`src/rtl/symbol_aligner.sv`:
```
// symbol_aligner: comma-based 10-bit symbol alignment for the recovered clock
// domain. Scans every bit offset of a 20-bit window for K28.5 (either
// disparity), locks onto a repeatedly confirmed offset and emits aligned
// symbols with a comma flag and a lock indication.
// Optional feature: define ALIGN_TIMEOUT_EN to drop lock after TIMEOUT_CYCLES
// cycles without a comma at the locked offset.
module symbol_aligner #(
  parameter int DATA_WIDTH     = 10,
  parameter int LOCK_COUNT     = 3,
  parameter int MISALIGN_LIMIT = 4,
  parameter int TIMEOUT_CYCLES = 1024
) (
  input  logic                  write_clk,
  input  logic                  rst,
  input  logic [DATA_WIDTH-1:0] data_in,
  output logic [DATA_WIDTH-1:0] data_out,
  output logic                  comma_det,
  output logic                  symbol_lock,
  output logic [3:0]            align_offset,
  output logic                  realign
);

  // Only 10-bit symbols and 4-bit counter ranges make sense here.
  if (DATA_WIDTH != 10 || LOCK_COUNT < 2 || LOCK_COUNT > 15 ||
      MISALIGN_LIMIT < 1 || MISALIGN_LIMIT > 15 || TIMEOUT_CYCLES < 1) begin : g_param_check
    $error("symbol_aligner: unsupported parameter value");
  end

  localparam logic [1:0] ST_SEARCH  = 2'd0;
  localparam logic [1:0] ST_CONFIRM = 2'd1;
  localparam logic [1:0] ST_LOCKED  = 2'd2;

  localparam logic [3:0] LOCK_CNT4 = 4'(LOCK_COUNT);
  localparam logic [3:0] MIS_CNT4  = 4'(MISALIGN_LIMIT);

  logic [9:0]  r_prev;
  logic [1:0]  r_state;
  logic [3:0]  r_offset;
  logic [3:0]  r_cnt;
  logic [9:0]  r_data_out;
  logic        r_comma_det;
  logic        r_realign;

  logic [19:0] w_win;
  logic [9:0]  w_hit;
  logic        w_any_hit;
  logic [3:0]  w_hit_off;
  logic        w_hit_at_cur;
  logic [3:0]  w_sel_off;
  logic [9:0]  w_sel_word;
  logic        w_sel_hit;
  logic [3:0]  w_cnt_inc;
  logic [1:0]  w_state_next;
  logic [3:0]  w_offset_next;
  logic [3:0]  w_cnt_next;
  logic        w_timeout;

  // Older word sits in the low half, so bit 0 is the earliest received bit.
  assign w_win = {data_in, r_prev};

  // Comma detector per offset: abcdeif = 0011111 (RD-) or 1100000 (RD+).
  for (genvar gi = 0; gi < 10; gi++) begin : g_hit
    assign w_hit[gi] = (w_win[gi+6:gi] == 7'b1111100) ||
                       (w_win[gi+6:gi] == 7'b0000011);
  end

  assign w_any_hit = |w_hit;

  // Lowest offset with a comma wins when several hit in one window.
  always_comb begin
    w_hit_off = 4'd0;
    for (int i = 9; i >= 0; i--) begin
      if (w_hit[i]) w_hit_off = 4'(i);
    end
  end

  // Is there a comma at the currently held offset?
  always_comb begin
    w_hit_at_cur = 1'b0;
    for (int i = 0; i < 10; i++) begin
      if (r_offset == 4'(i)) w_hit_at_cur = w_hit[i];
    end
  end

  // While acquiring, follow a new comma immediately; once locked, hold offset.
  assign w_sel_off = ((r_state == ST_SEARCH || r_state == ST_CONFIRM) &&
                      w_any_hit && (w_hit_off != r_offset)) ? w_hit_off : r_offset;

  // Extract the symbol and its comma flag at the selected offset.
  always_comb begin
    w_sel_word = 10'd0;
    w_sel_hit  = 1'b0;
    for (int i = 0; i < 10; i++) begin
      if (w_sel_off == 4'(i)) begin
        w_sel_word = w_win[i +: 10];
        w_sel_hit  = w_hit[i];
      end
    end
  end

  // Counter never wraps past its maximum.
  assign w_cnt_inc = (r_cnt == 4'hF) ? r_cnt : r_cnt + 4'd1;

`ifdef ALIGN_TIMEOUT_EN
  localparam int TO_W = $clog2(TIMEOUT_CYCLES + 1);
  localparam logic [TO_W-1:0] TO_LIMIT = TO_W'(TIMEOUT_CYCLES);

  logic [TO_W-1:0] r_to_cnt;
  logic [TO_W-1:0] w_to_inc;

  assign w_to_inc  = r_to_cnt + 1'b1;
  assign w_timeout = (r_state == ST_LOCKED) && !w_hit_at_cur && (w_to_inc == TO_LIMIT);

  // Count cycles without an aligned comma while locked; idle otherwise.
  always_ff @(posedge write_clk) begin
    if (rst || w_state_next != ST_LOCKED || w_hit_at_cur) begin
      r_to_cnt <= '0;
    end else begin
      r_to_cnt <= w_to_inc;
    end
  end
`else
  assign w_timeout = 1'b0;
`endif

  // Acquisition / lock state machine next-state logic.
  always_comb begin
    w_state_next  = r_state;
    w_offset_next = r_offset;
    w_cnt_next    = r_cnt;
    case (r_state)
      ST_SEARCH: begin
        if (w_any_hit) begin
          w_offset_next = w_hit_off;
          w_cnt_next    = 4'd1;
          w_state_next  = ST_CONFIRM;
        end
      end
      ST_CONFIRM: begin
        if (w_hit_at_cur) begin
          if (w_cnt_inc == LOCK_CNT4) begin
            w_state_next = ST_LOCKED;
            w_cnt_next   = 4'd0;
          end else begin
            w_cnt_next = w_cnt_inc;
          end
        end else if (w_any_hit) begin
          w_offset_next = w_hit_off;
          w_cnt_next    = 4'd1;
        end
      end
      ST_LOCKED: begin
        if (w_hit_at_cur) begin
          w_cnt_next = 4'd0;
        end else if (w_any_hit) begin
          if (w_cnt_inc == MIS_CNT4) begin
            w_state_next = ST_SEARCH;
            w_cnt_next   = 4'd0;
          end else begin
            w_cnt_next = w_cnt_inc;
          end
        end
        if (w_timeout) begin
          w_state_next = ST_SEARCH;
          w_cnt_next   = 4'd0;
        end
      end
      default: begin
        w_state_next = ST_SEARCH;
        w_cnt_next   = 4'd0;
      end
    endcase
  end

  // State, window history and registered outputs; reset overrides everything.
  always_ff @(posedge write_clk) begin
    if (rst) begin
      r_prev      <= 10'd0;
      r_state     <= ST_SEARCH;
      r_offset    <= 4'd0;
      r_cnt       <= 4'd0;
      r_data_out  <= 10'd0;
      r_comma_det <= 1'b0;
      r_realign   <= 1'b0;
    end else begin
      r_prev      <= data_in;
      r_state     <= w_state_next;
      r_offset    <= w_offset_next;
      r_cnt       <= w_cnt_next;
      r_data_out  <= w_sel_word;
      r_comma_det <= w_sel_hit;
      r_realign   <= (w_offset_next != r_offset);
    end
  end

  assign data_out     = r_data_out;
  assign comma_det    = r_comma_det;
  assign symbol_lock  = (r_state == ST_LOCKED);
  assign align_offset = r_offset;
  assign realign      = r_realign;

endmodule

```
`config.mk`:
```
export PLATFORM = asap7
export DESIGN_NAME = symbol_aligner
export DESIGN_NICKNAME = d
export VERILOG_FILES = /design/src/rtl/symbol_aligner.sv
export SDC_FILE = /design/constraint.sdc
export NUM_CORES = 1
export LEC_CHECK = 0
export ABC_CLOCK_PERIOD_IN_PS = 520
export BUFFER_PORTS_ARGS = -buffer_cell BUFx2_ASAP7_75t_R
export CORE_MARGIN = 1
export CORE_UTILIZATION = 45
export CORNER = BC
export CTS_CLUSTER_DIAMETER = 20
export DETAILED_ROUTE_END_ITERATION = 8
export PLACE_DENSITY = 0.67
export SLEW_MARGIN = 20
export SYNTH_ARGS = -nofsm -noshare
export SYNTH_HDL_FRONTEND = slang
export SYNTH_SLANG_ARGS = --single-unit
```
`constraint.sdc`:
```
# times in ps, capacitances in fF
create_clock -name write_clk -period 520 [get_ports write_clk]
set_input_delay 104 -clock write_clk [delete_from_list [all_inputs] [get_ports write_clk]]
set_output_delay 104 -clock write_clk [all_outputs]
set_load 0.5 [all_outputs]
```
-- After elaboration in Yosys (flattened, before gate mapping)
Index checks and enable logic that the tools add are counted.
- RAM bits: 0
- bits in latches: 0
- memories: 0
- output and inout port bits: 17
- memory bits (read-only): 0
- input port bits: 12
- register bits after elaboration: 32
- bitwise logic cells: 0
- shift operators: 0
- multiplexer cells: 59
- $lt $le $gt $ge: 0
- add/subtract/negate cells: 1
- reduce and logical (&&, ||, !) cells: 18
- div/mod/pow operators: 0
- multiply operators: 0
- equality and inequality tests: 52
- operators by type and width (cell ; count):
    two-way mux 10 bit ; 10
    two-way mux 4 bit ; 20
    == test 7 x 2 -> 1 bit, second input constant ; 10
    == test 7 bit, second input constant ; 10
    == test 4 x 3 -> 1 bit, second input constant ; 9
    == test 4 x 2 -> 1 bit, second input constant ; 5
    == test 4 bit, second input constant ; 5
    two-way mux 1 bit ; 20
    two-way mux 2 bit ; 6
    one-hot mux 4 bit (3 select lines) ; 1
    logical OR 1 bit ; 11
    OR reduction 10 bit ; 1
    == test 4 x 1 -> 1 bit, second input constant ; 2
    logical NOT 4 bit ; 2
    inequality test 4 bit ; 2
    one-hot mux 4 bit (2 select lines) ; 1
    inequality test 2 x 1 -> 1 bit, second input constant ; 3
    inequality test 2 bit, second input constant ; 3
    one-hot mux 2 bit (3 select lines) ; 1
    AND reduction 6 bit ; 1
    adder 4 x 1 -> 4 bit, second input constant ; 1
    inequality test 3 x 1 -> 1 bit, second input constant ; 1
    == test 2 x 1 -> 1 bit, second input constant ; 1
    == test 2 bit, second input constant ; 1
    other kinds (2) ; 3

-- Depth between registers and ports, before layout
Gate-level depths: netlist of the first run.
- word-level depth: 26
- gate-level depth with buffers: 15
- mapped depth without buffers: 12

-- Least setup slack after synthesis of the first run
No wires, ideal clock.
- path kind: input to register
- from: input data_in[3]
- to: register r_comma_det (netlist: comma_det)
- path buffers: 3
- path slack: 93.3 ps
- required time: 504.6 ps
- arrival time: 411.3 ps
- setup time: 15.4 ps
- stages on the path: 15
- path through: BUFx2 OR4x1 OR4x1 OA21x2 AND2x2 OR5x1 AND4x1 OR4x1 BUFx6f AO21x2 OR5x1 BUFx3 OAI22x1 OR3x1 AO32x1
- longest elaborated chain between the ends: 26
- elaborated cells between the ends (all ways): 44
- classes of those cells: eq/ne: 16; mux: 21; reduce/logical: 7
- ends and longest elaborated chain (item ; RTL line ; RTL):
    from (decl) ; 15 ; input logic [DATA_WIDTH-1:0] data_in,
    == test 7 bit or == test 7 x 2 -> 1 bit (tied branches) ; 63, 64 ;
    logical OR 1 bit ; 63 ; assign w_hit[gi] = (w_win[gi+6:gi] == 7'b1111100) ||
    two-way mux 4 bit (10 in series) ; 73 ; if (w_hit[i]) w_hit_off = 4'(i);
    inequality test 4 bit ; 87 ; w_any_hit && (w_hit_off != r_offset)) ? w_hit_off : r_offset;
    logical AND 1 bit ; 87 ;
    two-way mux 4 bit ; 87 ;
    logical NOT 4 bit ; 94 ; if (w_sel_off == 4'(i)) begin
    two-way mux 1 bit (9 in series) ; 94 ;
    two-way mux 1 bit * ; 94 ;
    to (signal assigned) ; 191 ; r_comma_det <= w_sel_hit;
    to (decl) ; 41 ; logic r_comma_det;
Mark *: on every way between the ends. The rest lies on a longest branch, timed or not.
A chain may end at the register's enable or synchronous reset.

-- Worst setup path after layout of the first run
- from: register r_prev[5]
- to: register r_comma_det (netlist: comma_det)
- longest elaborated chain between the ends: 22
- elaborated cells between the ends (all ways): 49
- classes of those cells: eq/ne: 22; mux: 17; reduce/logical: 10
- ends and longest elaborated chain (item ; RTL line ; RTL):
    from (decl) ; 36 ; logic [9:0] r_prev;
    from (signal assigned) ; 186 ; r_prev <= data_in;
    == test 7 bit or == test 7 x 2 -> 1 bit (tied branches) ; 63, 64 ;
    logical OR 1 bit ; 63 ;
    two-way mux 4 bit (6 in series) ; 73 ;
    inequality test 4 bit ; 87 ;
    logical AND 1 bit ; 87 ;
    two-way mux 4 bit ; 87 ;
    logical NOT 4 bit ; 94 ;
    two-way mux 1 bit (9 in series) ; 94 ;
    two-way mux 1 bit * ; 94 ;
Marks and branches as above.

==> impl_metrics.csv, run 1 <==
group,metric,value,unit
yosys,synth.area.top_cells,"DFFHQNx1 20%, AND2x2 5.9%, AO21x1 5.9%, NAND2x1 5.2%, OR3x1 5.2%",
clock_tree,cts_made_buffers,5,
clock_tree,ctsResizeCount,0,
sta,slew_headroom,59.7,%
placed_design,port_buffers,28,
yosys,ys.warnings.count,1,
yosys,avgSynthCellArea,0.112,um^2
sta,fin_crit_sh,87.3,%
clock_tree,hold_buffers,0,
die,die_height,12.2,um
pwr,p_total,282,uW
clock_tree,clk_root_buffer_cell,"BUFx2",
setup_path,worstPathArrival,482,ps
die,start_util,46.2,%
drt,wl_m3,537,um
min_path,hp-class,"reg -> reg",
sta,finalHoldViolations,0,
die,rows,37,
setup_path,cp.required,549,ps
layout,diodes,0,
clock_tree,cts.sinks,32,
global_routing,grt_pass1_wl,1760,um
drt,first_pass_iters,4,
pwr,comb_power_share,31.9,%
placed_design,place_area,48.2,um^2
yosys,synth-seq-cells,32,
sta,period_needed,454,ps
drt,dr_total_vias,4093,
outcome,status,"complete, no violations",
global_routing,gr-usage-all-layers,8.95,%
drt,drt_iter0_markers,162,
setup_path,startpoint_type,"flop",
yosys,synth_top_area_cell,"DFFHQNx1",
clock_tree,htreeDepth,2,
sta,tightest_slew,129,ps
clock_tree,postCtsSetupRepairBufs,0,
drt,wl,1110,um
clock_tree,clockBufferDepth,2,
setup_path,cpPeakStageDelay,76,ps
drt,wl_m2,405,um
pwr,clockPowerShare,28.5,%
pwr,power.internal,190,uW
setup_path,worstPathMaxFanout,12,
clock_tree,clkLatencyLatePin,40,ps
clock_tree,clk_pin_slew,25,ps
layout,fin_nets,433,
global_routing,grt_max_degree,27,
pwr,p_switching,92.0,uW
sta,setup_viol,0,
sta,final_max_slew_viol_count,0,
layout,fin_cells,496,
global_routing,first_global_vias,3617,
yosys,syn_nets,434,
sta,rsz0062_at_grt,"no",
yosys,syn_area,47.2,um^2
setup_path,cp_slowest_cell,"DFFHQNx1",
layout,num-fill-cells,549,
placed_design,routabilityCongestion,0.602,
pwr,power_leakage,0.0339,uW
drt,ant_nets,0,
drt,via_per_inst,8.25,
pwr,swShare,32.6,%
setup_path,cp_cell_sequence,"INVx1, AND4x1, AO21x1, OR4x2, OR5x1, AND4x1, OR4x1, AO21x2, OR5x1, OAI22x1, OR3x1, AO32x1",
die,die_w,12.2,um
sta,whs,68.4,ps
placed_design,dp_hpwl,782,um
job,cap_violations,0,
drt,routedWlPerCell,2.24,um
yosys,syn_inst,422,
die,ioPinCount,29,
sta,tns,0,ps
die,die_area,150,um^2
layout,syn_to_final_growth,4.24,%
drt,wl_m4,134,um
setup_path,worstSetupPathType,"reg -> reg",
die,core,102,um^2
pwr,seqPwrFrac,39.7,%
drt,drc,0,
pwr,p_per_area,5740,nW/um^2
clock_tree,tritoncts,"built",
placed_design,dp.cells,488,
layout,finalInstanceArea,49.1,um^2
yosys,yosys.area.top_type_share,19.8,%
sta,fmax,2200,MHz
layout,layout-drive-gt1-share,31.0,%
yosys,ys_seq_area_share,19.8,%
setup_path,endpoint_kind,"flop",
global_routing,gr-total-overflow,0,
yosys,ys_types,41,
sta,finClkSkew,3.86,ps
pwr,irDropWorstVdd,1.63,mV
path summary, 6_finish.rpt:
check / depth (start not counted) / startpoint / endpoint / slack [ps]
worst max-delay path: 12 / r_prev[5] / comma_det / 66
worst min-delay path: 2 / r_cnt[0] / r_cnt[0] / 68
worst min register to register: 2 / r_cnt[0] / r_cnt[0] / 68
worst max register to register: 12 / r_prev[5] / comma_det / 66
power groups by stage:
stage	logic, uW	clock network [uW]	registers, uW
2_1_floorplan	85.5	0	109
3_3_place_gp	88.2	0	115
3_5_place_dp	88.6	0	115
4_1_cts	88.8	81.5	112
5_1_grt	93.2	84.0	112
6_report	89.8	80.3	112
routing by layer:
metal,share of wire (%),up-vias,GRT usage [%]
M1,-,1548,-
M7,0,-,0
M4,12,36,2.19
M5,3.0,2,2.63
M3,48,332,17.6
M2,36,2175,21.1
M6,0.090,0,0
worst max-delay path, delay by kind of cell (launching register included):
family          cells  cell delay, ps
compound gates      4              93
buf+inv             1              30
flops               1              76
simple gates        7             234
synth_stat cells:
master and number:
INVx1 42, AND5x1 1, OA31x2 1, AND2x2 32, OR4x2 1, AOI21x1 10
INVx3 1, OAI21x1 7, BUFx3 7, XNOR2x2 1, OR5x1 6, NAND2x1 28
NOR2x2 1, DFFHQNx1 32, OA211x2 15, OA21x2 17, OR3x1 28, AND4x2 3
OA33x2 1, AOI211x1 3, AND4x1 13, OAI22x1 10, AO222x2 6, AO21x2 2
OR2x2 6, AO221x1 5, AO22x1 14, OA22x2 1, INVx2 2, NOR2x1 15
AOI22x1 3, NAND3x1 2, OR4x1 8, BUFx2 25, BUFx6f 7, INVx5 1
AO21x1 32, AND3x1 13, AND2x4 1, NOR3x1 3, AO32x1 16
final cells by class:
| cell class | count | area, um^2 | area share [%] |
|---|---|---|---|
| repair buffers | 31 | 2.30 | 4.69 |
| clock buffers | 8 | 0.991 | 2.02 |
| well taps | 74 | 2.16 | 4.39 |
| flip-flops and latches | 32 | 9.33 | 19.0 |
| multi-input cells | 305 | 32.2 | 65.6 |
| inverters | 46 | 2.13 | 4.33 |
flip-flops by register name, summed over array words and instances, names as in the netlist:
register,flops
data_out,10
r_cnt,4
r_state,2
comma_det,1
align_offset,4
realign,1
r_prev,10
layout by cell type (no fill, tap or decap), drive strengths merged, types with 3 or more instances in the layout:
cell,instances
AND2,33
AND3,13
AND4,16
AO21,34
AO22,14
AO221,5
AO222,6
AO32,16
AOI21,10
AOI211,3
AOI22,3
BUF,39
DFFHQN,32
INV,46
NAND2,28
NOR2,16
NOR3,3
OA21,17
OA211,15
OAI21,7
OAI22,10
OR2,6
OR3,28
OR4,9
OR5,6
logic make-up after synthesis:
group	count (synthesis)	synth area share, %
buffers and inverters	85	11.8
AOI/OAI and AO/OA	143	35.8
and+or+nand+nor	161	32.2
DFF	32	19.8
xor gates and xnor gates	1	0.340
through the flow:
step / worst slack [ps] / utilization (%)
2_1_floorplan: 93.3 / -
3_3_place_gp: 39.8 / 47.2
3_5_place_dp: 34.9 / 47.2
4_1_cts: 74.4 / 48.2
5_1_grt: 58.0 / 48.2
6_report: 66.3 / 48.2
No activity file was read; power rests on OpenSTA's default activity.
==> inputs of run 2 (changes only) <==
GPL_TIMING_DRIVEN = 0   (was not set)
==> run 2 against run 1 <==
Die area is the same. Setup slack gained 22 ps. Register-to-register slack gained 49 ps. Non-clock buffer count grew 34. Clock-buffer cell count shrank 1. Total power shrank 2.2%. Critical path depth grew 3. Flip-flop and latch count is the same. Cell count grew 6.9%. Maximum frequency grew 5.0%. Sequential share of layout area shrank 1.0 points. Routed wire length grew 9.0%.
==> impl_metrics.csv, run 2 (synthesis results as in run 1) <==
group,metric,value,unit
pwr,irDropWorstVdd,1.44,mV
min_path,hp-class,"reg -> reg",
sta,fmax,2310,MHz
die,die_w,12.2,um
drt,ant_nets,0,
clock_tree,clk_root_buffer_cell,"BUFx2",
setup_path,worstSetupPathType,"in -> reg",
die,core,102,um^2
layout,layout_common_cells,"57 x BUFx2, 42 x INVx1, 32 x AND2x2, 32 x AO21x1, 32 x DFFHQNx1",
placed_design,dp.cells,522,
setup_path,cp.required,551,ps
clock_tree,hold_buffers,0,
global_routing,gr-total-overflow,0,
outcome,status,"complete, no violations",
placed_design,place_area,51.2,um^2
layout,finalInstanceArea,51.9,um^2
drt,wl,1210,um
sta,slew_headroom,83.3,%
clock_tree,cts.sinks,32,
layout,diodes,0,
global_routing,gr-usage-all-layers,9.85,%
sta,setup_viol,0,
layout,fin_cells,530,
global_routing,grt_max_degree,11,
sta,finClkSkew,4.03,ps
layout,layout-drive-gt1-share,36.2,%
layout,syn_to_final_growth,10.2,%
sta,finalHoldViolations,0,
pwr,power_leakage,0.0371,uW
clock_tree,cts_made_buffers,5,
global_routing,first_global_vias,3822,
die,ioPinCount,29,
drt,drc,0,
layout,final_common_cell,"BUFx2",
setup_path,endpoint_kind,"flop",
placed_design,dp_hpwl,874,um
sta,rsz0062_at_grt,"no",
setup_path,worstPathMaxFanout,10,
clock_tree,ctsResizeCount,0,
clock_tree,postCtsSetupRepairBufs,0,
drt,dr_total_vias,4324,
placed_design,place_ws,49.5,ps
sta,worst_slack,88.0,ps
drt,via_per_inst,8.16,
die,rows,37,
drt,routedWlPerCell,2.29,um
sta,period_needed,432,ps
drt,drt_iter0_markers,143,
die,start_util,46.2,%
clock_tree,htreeDepth,2,
global_routing,grt_pass1_wl,1900,um
pwr,p_total,276,uW
sta,tightest_slew,53.5,ps
placed_design,port_buffers,26,
clock_tree,tritoncts,"built",
die,die_area,150,um^2
setup_path,startpoint_type,"input pin",
die,die_height,12.2,um
sta,tns,0,ps
clock_tree,clk_pin_slew,26,ps
drt,first_pass_iters,4,
clock_tree,clkLatencyLatePin,40,ps
pwr,p_per_area,5310,nW/um^2
sta,fin_crit_sh,83.1,%
sta,final_max_slew_viol_count,0,
placed_design,routabilityCongestion,0.616,
job,cap_violations,0,
layout,fin_nets,467,
clock_tree,clockBufferDepth,2,
setup_path,worstPathArrival,463,ps
-- run 2: area by class of cell --
cell class              count  area (um^2)
clock inverters             1       0.0729
inverters                  46         2.13
repair buffers             26         1.90
well taps                  74         2.16
fillers                   563         50.0
flip-flops and latches     32         9.33
multi-input cells         305         32.2
clock buffers               7        0.671
plain buffers              39         3.46
-- run 2: path summary, 6_finish.rpt --
path	startpoint	end	slack, ps	cells after the start
worst min register to register	r_prev[9]	data_out[4]	64	3
worst max-delay path	data_in[0]	data_out[9]	88	15
worst min-delay path	r_prev[9]	data_out[4]	64	3
worst max register to register	r_prev[6]	data_out[9]	115	15
-- run 2: metrics by stage --
step,util (%),hold WS (ps)
after floorplan,-,59.1
after global placement,50.2,65.3
after detailed placement,50.2,66.3
after CTS,51.0,64.2
after global routing,51.0,66.8
final,51.0,64.1
-- run 2: layer usage --
layer | vias up | global-route usage, % | routed length, um
M7 | - | 0 | 0
M6 | 0 | 0 | 0
M5 | 0 | 2.49 | 31
M4 | 41 | 2.70 | 162
M3 | 378 | 19.6 | 583
M2 | 2289 | 23.0 | 436
M1 | 1616 | - | -
-- run 2: power breakdown --
part           leakage (uW)  switching, uW  internal [uW]
sequential          0.00519           3.41            102
combinational        0.0314           56.5           48.6
clock              0.000538           35.8           29.4
total                0.0371           95.8            180
-- run 2: worst max-delay path: stages --
cell and delay [ps]:
BUFx2 15, INVx1 19, AND4x2 23, AO32x1 31
OR4x2 43, OR3x1 23, BUFx2 24, AND2x2 25
OAI21x1 14, AOI211x1 16, OA211x2 42, BUFx6f 19
BUFx3 25, NAND2x1 11, AO32x1 19
==> inputs of run 3 (changes only) <==
ABC_CLOCK_PERIOD_IN_PS = 350   (was 520)
PLACE_DENSITY = 0.69   (was 0.67)
clock period = 350 ps   (was 520 ps; I/O delays follow)
==> run 3 against run 2 <==
The run now ends with setup timing unresolved. Combinational power increased by 58%. Critical path depth unchanged. Total power increased by 61%. Cell area increased by 5.6%. Register-to-register slack got worse by 150 ps. Highest routed layer unchanged. Global-route usage increased by 0.29 points. Cell count increased by 3.6%.
==> impl_metrics.csv, run 3 (synthesis results as in run 1) <==
group,metric,value,unit
global_routing,gr-total-overflow,0,
drt,first_pass_iters,4,
layout,syn_to_final_growth,16.3,%
clock_tree,tritoncts,"built",
layout,seqCellArea,9.33,um^2
setup_path,cp_cell_sequence,"BUFx4f, NOR3x1, AND4x1, AO21x1, OR4x1, OR5x1, AND4x1, OR4x1, BUFx6f, NAND2x1, AND4x2, BUFx6f, OA211x2, AO221x1, AO32x1",
drt,via_per_inst,8.07,
global_routing,grt_pass1_wl,1970,um
die,start_util,46.2,%
placed_design,port_buffers,26,
layout,layout_common_cells,"51 x BUFx2, 41 x INVx1, 32 x DFFHQNx1",
global_routing,first_global_vias,3915,
layout,layout-drive-gt1-share,39.6,%
outcome,violations,"setup timing",
setup_path,cp_slowest_cell,"DFFHQNx1",
die,rows,37,
clock_tree,clockBufferDepth,2,
pwr,power_leakage,0.0406,uW
sta,worst_slack,-32.9,ps
pwr,comb_power_share,37.3,%
setup_path,worstSetupPathType,"reg -> reg",
die,ioPinCount,29,
placed_design,dp.cells,522,
layout,multi_input_comb_area,32.5,um^2
clock_tree,hold_buffers,0,
pwr,irDropWorstVdd,2.54,mV
placed_design,place_ws,-74.9,ps
sta,setup_viol,11,
sta,fin_crit_sh,109,%
drt,wl_m2,441,um
drt,drt_iter0_markers,127,
setup_path,startpoint_type,"flop",
clock_tree,htreeDepth,2,
sta,period_needed,383,ps
setup_path,cpPeakStageDelay,48,ps
drt,drc,0,
pwr,p_switching,145,uW
global_routing,gr-usage-all-layers,10.1,%
clock_tree,clk_root_buffer_cell,"BUFx2",
global_routing,grt_util_m4,2.78,%
drt,wl_m3,622,um
die,die_height,12.2,um
die,die_area,150,um^2
die,core,102,um^2
sta,tns,-341,ps
min_path,hp-class,"in -> reg",
pwr,power.internal,299,uW
layout,fin_nets,486,
global_routing,use_m3,20.2,%
sta,final_max_slew_viol_count,0,
placed_design,dp_hpwl,883,um
clock_tree,clk_pin_slew,24,ps
clock_tree,cts.sinks,32,
drt,ant_nets,0,
sta,tightest_slew,48.0,ps
sta,rsz0062_at_grt,"yes",
pwr,p_per_area,8090,nW/um^2
setup_path,worstPathMaxFanout,10,
min_path,hold_depth,2,
drt,dr_total_vias,4431,
layout,fin_cells,549,
global_routing,grt_max_degree,11,
layout,num-fill-cells,553,
sta,whs,40.1,ps
sta,slew_headroom,85.0,%
die,die_w,12.2,um
drt,routedWlPerCell,2.29,um
job,cap_violations,0,
setup_path,worstPathArrival,415,ps
global_routing,top_usage_layer,"M2",
sta,finalHoldViolations,0,
layout,diodes,0,
setup_path,endpoint_kind,"flop",
drt,wl_m4,163,um
layout,fin_util,53.8,%
sta,finClkSkew,2.98,ps
drt,wl,1260,um
pwr,swShare,32.6,%
setup_path,reg2regPathDepth,15,
placed_design,routabilityCongestion,0.617,
setup_path,cp.required,382,ps
pwr,seqPwrFrac,35.3,%
layout,final_common_cell,"BUFx2",
clock_tree,clkLatencyLatePin,39,ps
pwr,clockPowerShare,27.3,%
clock_tree,cts_made_buffers,5,
global_routing,grt.m2_usage,23.9,%
sta,fmax,2610,MHz
outcome,status,"finished with violations",
## run 3: timing repair
item | CTS | global route
gates cloned | 2 | 0
endpoints found under the setup margin | 11 | 11
setup buffers | 16 | 1
gates resized for setup | 7 | 3
pin swaps | 14 | 3
## run 3: power groups by stage
stage	clock network, uW	logic, uW	registers [uW]
floorplan	0	130	161
global placement	0	156	162
detailed placement	0	157	162
CTS	123	163	157
global route	127	171	157
finish	121	166	157
## run 3: per-layer routing
layer	part of all wire, %	vias to the layer above
M2	35	2363
M4	13	35
M1	-	1654
M5	2.2	0
M3	50	379
M6	0	0
M7	0	-
## run 3: cell type report
type	count	share of cell area [%]
multi-input cells	305	59.3
clock buffers	8	1.81
flip-flops and latches	32	17.0
plain buffers	39	7.60
well taps	74	3.94
inverters	46	3.91
repair buffers	45	6.46
## run 3: final timing paths
path / end / slack, ps / startpoint
max: data_out[0] / -33 / r_prev[5]
min reg2reg: data_out[4] / 65 / r_prev[9]
max reg2reg: data_out[0] / -33 / r_prev[5]
min: r_prev[9] / 40 / data_in[9]
## run 3: stage by stage
step                instance area [um^2]  power [uW]
detailed placement                  51.9         319
global placement                    51.9         318
global route                        54.8         456
finish                              54.8         444
CTS                                 54.7         442
floorplan                           47.9         291
## run 3: critical path, delay by kind of cell (launching register included)
family	cells	cell delay [ps]
and+or+nand+nor	8	186
AOI/OAI and AO/OA	4	79
buffers and inverters	3	55
DFF	1	48
